**src/rtl/stair_detect.sv**
```systemverilog
// Staircase detector: tracks runs of symbols 1,1..,2,2..,..,N and flags entry into step N.
// Optional saturating hit counter is built only when STAIR_DETECT_HITCNT_EN is defined.
module stair_detect #(
    parameter int W  = 2,
    parameter int N  = 3,
    parameter int CW = 8
) (
    input  logic                     clk,
    input  logic                     rst_n,
    input  logic                     clr,
    input  logic                     in_valid,
    input  logic [W-1:0]             num,
    output logic                     ans,
    output logic                     hit,
    output logic [$clog2(N+1)-1:0]   step,
    output logic [CW-1:0]            hit_cnt
);

    localparam int SW = $clog2(N+1);
    localparam logic [SW-1:0] TOP_S = SW'(N);
    localparam logic [SW-1:0] PRE_S = SW'(N - 1);
    localparam logic [W-1:0]  TOP_W = W'(N);
    localparam logic [W-1:0]  ONE_W = W'(1);

    // Handshake: num is consumed on a rising edge only while in_valid=1; there is
    // no back-pressure, the detector accepts a symbol every cycle. clr overrides in_valid.

    logic [SW-1:0] step_q;
    logic [SW-1:0] step_nxt;
    logic          hit_q;
    logic          hit_nxt;
    logic [W-1:0]  step_w;

    assign step_w = W'(step_q);

    always_ff @(posedge clk or negedge rst_n) begin
        if (!rst_n) begin
            step_q <= '0;
            hit_q  <= 1'b0;
        end else begin
            step_q <= step_nxt;
            hit_q  <= hit_nxt;
        end
    end

    // Restart on 1 wins over dwell/advance; anything unmatched drops to idle.
    always_comb begin
        step_nxt = step_q;
        hit_nxt  = 1'b0;
        if (clr) begin
            step_nxt = '0;
        end else if (in_valid) begin
            if (num == ONE_W) begin
                step_nxt = SW'(1);
            end else if (step_q != '0 && num == step_w) begin
                step_nxt = step_q;
            end else if (step_q != '0 && step_q != TOP_S && num == W'(step_w + ONE_W)) begin
                step_nxt = step_q + SW'(1);
            end else begin
                step_nxt = '0;
            end
            hit_nxt = (step_q == PRE_S) && (num == TOP_W);
        end
    end

    assign step = step_q;
    assign ans  = (step_q == TOP_S);
    assign hit  = hit_q;

`ifdef STAIR_DETECT_HITCNT_EN
    logic [CW-1:0] cnt_q;

    always_ff @(posedge clk or negedge rst_n) begin
        if (!rst_n) begin
            cnt_q <= '0;
        end else if (clr) begin
            cnt_q <= '0;
        end else if (hit_nxt && cnt_q != '1) begin
            cnt_q <= cnt_q + CW'(1);
        end
    end

    assign hit_cnt = cnt_q;
`else
    assign hit_cnt = '0;
`endif

endmodule

```
**config.mk**
```make
export PLATFORM = ihp-sg13g2
export DESIGN_NAME = stair_detect
export DESIGN_NICKNAME = d
export VERILOG_FILES = /design/src/rtl/stair_detect.sv
export SDC_FILE = /design/constraint.sdc
export NUM_CORES = 1
export LEC_CHECK = 0
export ABC_AREA = 1
export ABC_CLOCK_PERIOD_IN_PS = 900
export BUFFER_PORTS_ARGS = -buffer_cell sg13g2_buf_2
export CORE_AREA = 20 20 83 86
export DETAILED_ROUTE_END_ITERATION = 12
export DIE_AREA = 0 0 103 106
export PLACE_DENSITY_LB_ADDON = 0.2
export SETUP_SLACK_MARGIN = 0.3
export SLEW_MARGIN = 10
export SYNTH_ARGS = -nofsm -noshare
export SYNTH_HDL_FRONTEND = slang
export SYNTH_SLANG_ARGS = --single-unit
```
**constraint.sdc**
```tcl
create_clock -name clk -period 0.9 [get_ports clk]
set_clock_uncertainty 0.15 [all_clocks]
set_input_delay 0.09 -clock clk [delete_from_list [all_inputs] [get_ports clk]]
set_output_delay 0.09 -clock clk [all_outputs]
set_load 0.02 [all_outputs]
```
; ---- Yosys cells after proc, flatten, opt, wreduce, memory -nomap -nowiden
; Cells that the tools add are included.
[word_totals]
ff_bits = 3
input_bits = 6
out_inout_bits = 12
word_cells = 25
[classes]
n_reduce_logical = 7
add_sub_neg = 1
eq_ne = 8
muxes = 7
[op_table]
columns = op, n
row1 = $mux W2, 5
row2 = $eq A2 B2 Y1 const B, 3
row3 = $eq A2 B2 Y1, 2
row4 = $logic_and A1 B1 Y1, 4
row5 = $reduce_bool A2 Y1, 2
row6 = $ne A3 B3 Y1 const B, 1
row7 = $add A2 B1 Y2 const B, 1
row8 = $eq A2 B1 Y1 const B, 1
row9 = $mux W1, 2
row10 = $ne A2 B2 Y1 const B, 1
row11 = $reduce_and A2 Y1, 1

; ---- Logic depth before layout (Yosys ltp)
; Gate-level depths: netlist of the first run.
[depth]
ltp_word = 8
mapped_depth = 7
depth_no_buf = 7

; ---- Worst setup path after synthesis of the first run
; No wires, ideal clock.
[synth_path]
kind = reg-to-reg
from = register step_q[0], in the netlist step[0]
to = register step_q[1], in the netlist step[1]
setup_slack_ns = 0.039
setup_time_ns = 0.121
t_required_ns = 0.629
period_less_slack_ns = 0.861
n_path_buf = 0
arrival_time_ns = 0.590
stages_incl_launch_ff = 6
cell_sequence = dfrbpq_1 > xnor2_1 > nand2_1 > nand2_2 > nand3_1 > nand2_1
[synth_via]
elab_chain_cells = 8
elab_cells_between_ends = 15
classes_between = 1 x add/sub / 4 x eq/ne / 5 x mux / 5 x reduce/logical
[synth_lines]
columns = item, line
row1 = start: declaration, 28  ; logic [SW-1:0] step_q;
row2 = start signal: assignment, 41  ; step_q <= step_nxt;
row3 = "$add A2 B1 Y2, or another cell as far along", "57, 58"
row4 = $eq A2 B2 Y1 or $logic_and A1 B1 Y1 (tied branches), 57  ; end else if (step_q != '0 && step_q != TOP_S && num == W'(step_w + ONE_W)) begin
row5 = $logic_and A1 B1 Y1, 57
row6 = $mux W2, 57
row7 = $mux W2, 55  ; end else if (step_q != '0 && num == step_w) begin
row8 = $mux W2, 53  ; if (num == ONE_W) begin
row9 = $mux W2, 52  ; end else if (in_valid) begin
row10 = $mux W2, 50  ; if (clr) begin
; Several ways; a longest one is shown, not always the timed one. The select of a mux whose other input is x is not followed.
; A chain may end at the register's enable or synchronous reset.

; ---- Final worst setup path of the first run
[layout_path]
from = register step_q[0], in the netlist step[0]
to = output port step[0]
[layout_rtl]
columns = item, line
row1 = end: declaration, 15  ; output logic [$clog2(N+1)-1:0] step,
; No word-level cell between the ends.

==> impl_metrics.json, run 1 <==
{
  "status": "finished with violations",
  "violations": "negative hold slack",
  "grtUsageTotal": 0.0156,
  "cts.clk_slew.worst_paths_ns": 0.03,
  "hold_viol": 4,
  "port_buffers": 9,
  "syn_inst": 36,
  "power.total_w": 0.000358,
  "worstPathCellList": "buf_1, buf_2, buf_8",
  "startpoint_type": "flop",
  "final_common_cell": "buf_2",
  "start_util": 0.110,
  "path_max_fanout": 5,
  "worstSetupPathType": "reg2out",
  "maxCapViolCount": 0,
  "die_area_um2": 10900,
  "slew_headroom": 0.948,
  "p_leak_nw": 197,
  "rows": 16,
  "cts_tree": "built",
  "root_buffer": "buf_2",
  "ys_top_cells_by_area": "dfrbpq_1 (35%), buf_1 (14%), nand2_1 (10%), inv_1 (6.6%), nand2_2 (5.2%)",
  "drt.antenna.violating_nets": 0,
  "critPathMaxStageDelay_ns": 0.22,
  "hpwl_um": 882,
  "fin_crit_sh": 0.921,
  "worst_pin_slew_ns": 0.131,
  "whs_ns": -0.00964,
  "drcViolationCount": 0,
  "fin_nets": 60,
  "avgSynthCellArea_um2": 11.5,
  "routedWlPerCell_um": 20.5,
  "h-tree-depth": 1,
  "place_congestion": 0.488,
  "final.setup.tns_ns": 0,
  "hp-class": "in2async",
  "setup_ws_ns": 0.0711,
  "ys_types": 16,
  "synth_top_area_cell": "dfrbpq_1",
  "grt_pass1_wl_um": 1690,
  "layout_common_cells": "buf_2 (10), tielo (8), nand2_1 (5)",
  "dp_cells": 44,
  "rsz0062_at_grt": "yes",
  "fin_cells": 53,
  "min_period_ns": 0.829,
  "finalWirelength_um": 1080,
  "netlist_area_um2": 415,
  "grt_overflow_total": 0,
  "antenna_found_initial": 0,
  "first_pass_iters": 2,
  "placed_cell_area_um2": 494,
  "fin_area_um2": 633,
  "place_ws_ns": 0.0650,
  "drive_above_1_share": 0.472,
  "ys_ff_latch": 3,
  "cts.sinks": 3,
  "tap-cell-count": 0,
  "routed_via_density": 3.94,
  "clockBufferDepth": 2,
  "first_iter_violations": 17,
  "slew_viol_final": 0,
  "yosysWarnings": 1,
  "powerDensity_nw_per_um2": 566,
  "synth_top_area_frac": 0.354,
  "drv_fanout": 0,
  "io_pins": 18,
  "required_ns": 0.66,
  "critPathSlowestCell": "dfrbpq_2",
  "fmax_ghz": 1.21,
  "area_growth_syn_to_layout_pct": 52.4,
  "critPathCaptureType": "primary output",
  "antenna_cells": 0,
  "seq_area_frac_synth": 0.354,
  "peakVddDrop_mv": 1.43,
  "grt_pass1_vias": 258,
  "setup_viol": 0,
  "core-area_um2": 3770,
  "use_metal3": 0.0293,
  "grt_util_metal4": 0,
  "arrival_ns": 0.59,
  "reg2reg_depth": 5,
  "die_y_um": 106,
  "grt_max_degree": 7,
  "die_w_um": 103,
  "grt-busiest-layer": "Metal2",
  "clock_latency_ns": 0.13,
  "metal2_usage": 0.0336,
  "cts_buffers": 3,
  "vias": 209
}
-- per-stage QoR --
stage	hold WS (ns)	utilization
2_1_floorplan	0.0370	-
3_3_place_gp	0.132	0.131
3_5_place_dp	0.130	0.131
4_1_cts	-0.0127	0.153
5_1_grt	-0.0150	0.168
6_report	-0.00964	0.168
-- power by group --
| group | total [W] | internal [W] | switching [W] |
|---|---|---|---|
| combinational | 0.0000570 | 0.0000228 | 0.0000342 |
| sequential | 0.000190 | 0.000187 | 0.00000347 |
| clock | 0.000111 | 0.0000682 | 0.0000425 |
| total | 0.000358 | 0.000278 | 0.0000801 |
-- worst max-delay path, delay by kind of cell, from the launching register on --
kind                   cells  cell delay (ns)
flip-flops                 1             0.22
buffers and inverters      3             0.23
-- cell type report --
class	count	area [um^2]
Multi-Input combinational cell	17	161
Timing Repair Buffer	14	180
Clock inverter	1	5.44
Tie cell	8	58.1
Inverter	7	49.0
Sequential cell	3	152
Clock buffer	3	27.2
Fill cell	290	3140
-- Yosys cell counts (all sizes together) --
master and count:
nand4 1, buf 8, nand3 2, nand2b 1, tielo 1, nand2 8
inv 7, xnor2 1, dfrbpq 3, nor3 1, a21oi 2, nor2 1
-- path summary, 6_finish.rpt --
check                              start  endpoint  slack, ns
worst max-delay path             step[0]   step[0]       0.07
worst min-delay path               rst_n       hit      -0.01
worst max register to register   step[0]   step[1]       0.08
worst min register to register   step[0]   step[0]       0.19
max in group asynchronous          rst_n   step[0]       0.59
min in group clk                in_valid       hit          0
-- logic make-up (layout without fill, tap and decap cells) --
group / Yosys count / in the layout / synth area share
buffers and inverters: 15 / 25 / 0.249
and+or+nand+nor: 14 / 14 / 0.288
DFF: 3 / 3 / 0.354
AOI/OAI and AO/OA: 2 / 2 / 0.0568
other: 1 / 8 / 0.0175
xor gates and xnor gates: 1 / 1 / 0.0349
-- sequential cells by signal (all words and copies together) (netlist names) --
signal and flops:
step 2, hit 1
-- routing by layer --
metal   wire length [um]  up-vias  part of all wire
Metal5                 0        -                 0
Metal4                 2        0            0.0018
Metal3               550        2              0.51
Metal2               531       79              0.49
Metal1                 -      128                 -
-- timing repair --
action	4_1_cts	5_1_grt
gates resized for setup	5	5
setup buffers	2	3
setup endpoints to repair	7	7
pin swaps	1	1
hold endpoints to repair	4	3
Power figures use the tool's default switching activity.
==> inputs of run 2 (changes only) <==
ABC_CLOCK_PERIOD_IN_PS = 1100   (was 900)
CTS_CLUSTER_DIAMETER = 30   (was default)
clock period = 1.1 ns   (was 0.9 ns; I/O delays follow)
==> run 2 against run 1 <==
Against the previous run:
- utilization down 0.87 points
- critical path type is now reg2reg
- clock-buffer cell count unchanged
- flip-flop and latch count stayed put
- the flow now finishes without violations
- largest power group unchanged
- critical endpoint is now step[1]
- non-clock buffer count decreased by 1
- setup slack improved by 0.21 ns
==> impl_metrics.json, run 2 (synthesis results as in run 1) <==
{
  "first_iter_violations": 5,
  "area_growth_syn_to_layout_pct": 44.5,
  "routedWlPerCell_um": 19.4,
  "cts_buffers": 3,
  "cts.sinks": 3,
  "antenna_cells": 0,
  "final_common_cell": "buf_2",
  "grt_pass1_vias": 219,
  "dp_cells": 44,
  "power.total_w": 0.000291,
  "clock_latency_ns": 0.13,
  "die_w_um": 103,
  "slew_viol_final": 0,
  "h-tree-depth": 1,
  "worstPathCellList": "xnor2_1, nand2_1, nand2_2, nand3_1, nand2_1",
  "critPathMaxStageDelay_ns": 0.22,
  "final.setup.tns_ns": 0,
  "startpoint_type": "flop",
  "drv_fanout": 0,
  "hp-class": "in2reg",
  "grt_pass1_wl_um": 1450,
  "worst_pin_slew_ns": 0.113,
  "vias": 216,
  "arrival_ns": 0.68,
  "fmax_ghz": 1.22,
  "peakVddDrop_mv": 0.512,
  "slew_headroom": 0.955,
  "fin_area_um2": 601,
  "grtUsageTotal": 0.0140,
  "cts_tree": "built",
  "grt_max_degree": 7,
  "io_pins": 18,
  "first_pass_iters": 4,
  "core-area_um2": 3770,
  "placed_cell_area_um2": 494,
  "drt.antenna.violating_nets": 0,
  "place_congestion": 0.489,
  "powerDensity_nw_per_um2": 484,
  "hold_viol": 0,
  "maxCapViolCount": 0,
  "clockBufferDepth": 2,
  "drcViolationCount": 0,
  "required_ns": 0.97,
  "root_buffer": "buf_2",
  "fin_crit_sh": 0.743,
  "routed_via_density": 4.15,
  "largest_reg_flops": 2,
  "critPathSlowestCell": "dfrbpq_2",
  "status": "finished, final reports clean",
  "path_max_fanout": 6,
  "min_period_ns": 0.818,
  "fin_nets": 59,
  "rrSetupSlack_ns": 0.28,
  "fin_cells": 52,
  "critPathCaptureType": "flop",
  "metal4_length_um": 0,
  "rsz0062_at_grt": "yes",
  "die_y_um": 106,
  "layout_common_cells": "buf_2 (10), tielo (8), nand2_1 (5)",
  "port_buffers": 9,
  "crit_top_cell": "nand2_1",
  "n_fill_cell": 294,
  "antenna_found_initial": 0,
  "grt_overflow_total": 0,
  "hpwl_um": 855,
  "cts.clk_slew.worst_paths_ns": 0.03,
  "tap-cell-count": 0,
  "worstSetupPathType": "reg2reg",
  "p_leak_nw": 198,
  "wl_metal3_um": 552,
  "finalWirelength_um": 1010,
  "rows": 16,
  "setup_viol": 0,
  "die_area_um2": 10900,
  "drive_above_1_share": 0.423,
  "start_util": 0.110,
  "wl_metal2_um": 459
}
run 2: cell count changes in the layout (fill, tap and decap cells not counted), sizes merged:
cell / change
dlygate4sd3: +1
buf: -2
run 2: layer usage:
| metal | up-vias | GRT usage | share of wire |
|---|---|---|---|
| Metal1 | 126 | - | - |
| Metal2 | 90 | 0.0294 | 0.45 |
| Metal3 | 0 | 0.0267 | 0.55 |
| Metal4 | 0 | 0 | 0 |
| Metal5 | - | 0 | 0 |
run 2: power breakdown:
part | switching, W | internal (W)
clock network | 0.0000349 | 0.0000558
logic | 0.0000275 | 0.0000171
registers | 0.00000276 | 0.000153
total | 0.0000651 | 0.000226
run 2: repair_timing:
item                                    CTS  global route
endpoints found under the setup margin    4             5
hold buffers                              0             1
setup buffers                             2             1
hold endpoints to repair                  0             2
resized for setup                         1             4
pin swaps                                 1             1
run 2: final timing paths:
check | start | cells past startpoint | to
hold reg to reg | step[0] | 1 | hit
setup / recovery | step[0] | 5 | step[1]
min in group asynchronous | rst_n | 2 | step[1]
hold / removal | in_valid | 3 | hit
setup reg to reg | step[0] | 5 | step[1]
max in group asynchronous | rst_n | 2 | step[0]
run 2: stage by stage:
stage	hold slack, ns	util	setup WS (ns)
floorplan	0.0570	-	0.302
global placement	0.134	0.131	0.275
detailed placement	0.142	0.131	0.292
CTS	0.00599	0.144	0.285
global route	0.0211	0.159	0.255
finish	0.00985	0.159	0.282
run 2: layout make-up:
type                       instances  area (um^2)  area share
multi-input combinational         17          161       0.269
sequential                         3          151       0.251
clock buffer                       3         27.2      0.0453
timing repair buffer              13          149       0.248
inverter                           7         49.0      0.0816
clock inverter                     1         5.44     0.00906
tie                                8         58.1      0.0967
run 2: worst max-delay path: cells and delay by family, from the launching register on:
kind / cells / cell delay, ns
XOR/XNOR: 1 / 0.10
flip-flops: 1 / 0.22
AND/OR/NAND/NOR: 4 / 0.23
==> inputs of run 3 (changes only) <==
ABC_CLOCK_PERIOD_IN_PS = 800   (was 1100)
clock period = 0.8 ns   (was 1.1 ns; I/O delays follow)
==> run 3 against run 2 <==
Against the previous run:
- the run now ends with negative hold slack, negative setup slack unresolved
- setup slack got worse by 0.29 ns
- clock-buffer cell count did not move
- total power rose by 40%
- design area rose by 6.6%
- routed wire length rose by 5.1%
- die area did not move
- sequential share of layout area fell by 1.3 points
- non-clock buffer count did not move
- first-iteration DRC count rose by 120%
==> impl_metrics.json, run 3 (synthesis results as in run 1) <==
{
  "status": "finished with violations",
  "violations": "negative hold slack, negative setup slack",
  "area_growth_syn_to_layout_pct": 54.1,
  "die_area_um2": 10900,
  "drv_fanout": 0,
  "cts_tree": "built",
  "largest_reg_flops": 2,
  "maxCapViolCount": 0,
  "grt_pass1_wl_um": 1600,
  "routed_via_density": 4.12,
  "whs_ns": -0.0210,
  "drive_above_1_share": 0.442,
  "first_iter_violations": 11,
  "power.total_w": 0.000407,
  "port_buffers": 9,
  "fmax_ghz": 1.24,
  "power_frac_comb": 0.167,
  "h-tree-depth": 1,
  "powerDensity_nw_per_um2": 635,
  "worst_pin_slew_ns": 0.122,
  "crit_family": "buffers and inverters",
  "r2r-start": "step[0]",
  "critPathSlowestCell": "dfrbpq_2",
  "core-area_um2": 3770,
  "place_congestion": 0.489,
  "fin_area_um2": 640,
  "final.setup.tns_ns": -0.00763,
  "cts.sinks": 3,
  "worst-path-buf-inv": 3,
  "hpwl_um": 914,
  "hp-class": "in2async",
  "antenna_found_initial": 0,
  "drcViolationCount": 0,
  "pwr-share-clk": 0.309,
  "antenna_cells": 0,
  "setup_viol": 1,
  "placed_cell_area_um2": 515,
  "p_leak_nw": 199,
  "crit_top_cell": "buf_8",
  "layout_common_cells": "buf_2 (9), tielo (8), nand2_1 (6), inv_1 (6), buf_8 (5)",
  "setup_ws_ns": -0.00763,
  "fin_crit_sh": 1.01,
  "tap-cell-count": 0,
  "grt_pass1_vias": 242,
  "path_max_fanout": 5,
  "intPower_w": 0.000315,
  "die_w_um": 103,
  "final_common_cell": "buf_2",
  "power_switching_w": 0.0000914,
  "power_frac_seq": 0.524,
  "rows": 16,
  "required_ns": 0.57,
  "clock_latency_ns": 0.14,
  "fin_nets": 59,
  "worstSetupPathType": "reg2out",
  "rsz0062_at_grt": "yes",
  "place_ws_ns": -0.00130,
  "metal4_length_um": 0,
  "drt.antenna.violating_nets": 0,
  "arrival_ns": 0.58,
  "first_pass_iters": 2,
  "critPathMaxStageDelay_ns": 0.21,
  "root_buffer": "buf_2",
  "startpoint_type": "flop",
  "cts_buffers": 3,
  "start_util": 0.110,
  "reg2reg_to": "step[1]",
  "die_y_um": 106,
  "critPathCaptureType": "primary output",
  "swShare": 0.225,
  "grtUsageTotal": 0.0153,
  "hold_viol": 5,
  "grt_overflow_total": 0,
  "min_period_ns": 0.808,
  "reg2reg_depth": 5,
  "grt_max_degree": 6,
  "finalWirelength_um": 1060,
  "io_pins": 18,
  "n_fill_cell": 284,
  "rrSetupSlack_ns": 0.01,
  "fin_util": 0.170,
  "slew_headroom": 0.951,
  "routedWlPerCell_um": 20.4,
  "vias": 214,
  "clockBufferDepth": 2,
  "cts.clk_slew.worst_paths_ns": 0.03,
  "wl_metal2_um": 504,
  "wl_metal3_um": 559,
  "peakVddDrop_mv": 0.404,
  "worstPathCellList": "buf_1, buf_8, buf_8",
  "slew_viol_final": 0
}
-- run 3: cell type report --
type / count / area [um^2] / share of cell area
inverters: 7 / 45.4 / 0.0708
multi-input cells: 17 / 165 / 0.258
flip-flops and latches: 3 / 152 / 0.238
repair buffers: 13 / 187 / 0.292
clock inverters: 1 / 5.44 / 0.00850
tie cells: 8 / 58.1 / 0.0907
clock buffers: 3 / 27.2 / 0.0425
-- run 3: per-stage QoR --
step / cells / hold slack, ns
floorplan: 43 / 0.0270
global placement: 47 / 0.123
detailed placement: 47 / 0.119
CTS: 51 / -0.0214
global route: 52 / -0.0299
finish: 52 / -0.0210
-- run 3: worst max-delay path by stage --
| stage | from | end | depth (start not counted) |
|---|---|---|---|
| 3_3_place_gp | step[0] | hit | 4 |
| 3_5_place_dp | step[0] | hit | 4 |
| 5_1_grt | step[0] | step[0] | 5 |
| 6_report | step[0] | step[0] | 3 |
| 2_1_floorplan | step[0] | step[1] | 5 |
| 4_1_cts | step[0] | step[1] | 5 |
-- run 3: power groups by stage --
stage               registers (W)  logic [W]  clock network, W
floorplan                0.000217  0.0000376                 0
global placement         0.000215  0.0000545                 0
detailed placement       0.000215  0.0000546                 0
CTS                      0.000213  0.0000586          0.000130
global route             0.000214  0.0000760          0.000141
finish                   0.000213  0.0000678          0.000126
-- run 3: repair_timing --
| action | CTS | global route |
|---|---|---|
| resized for setup | 4 | 5 |
| setup endpoints to repair | 7 | 7 |
| pin swaps | 1 | 1 |
| endpoints found under the hold margin | 5 | 4 |
| setup buffers | 0 | 1 |
-- run 3: metal layers --
metal / GRT usage / share of wire / vias up
Metal5: 0 / 0 / -
Metal4: 0 / 0 / 0
Metal3: 0.0280 / 0.53 / 0
Metal2: 0.0340 / 0.47 / 89
Metal1: - / - / 125
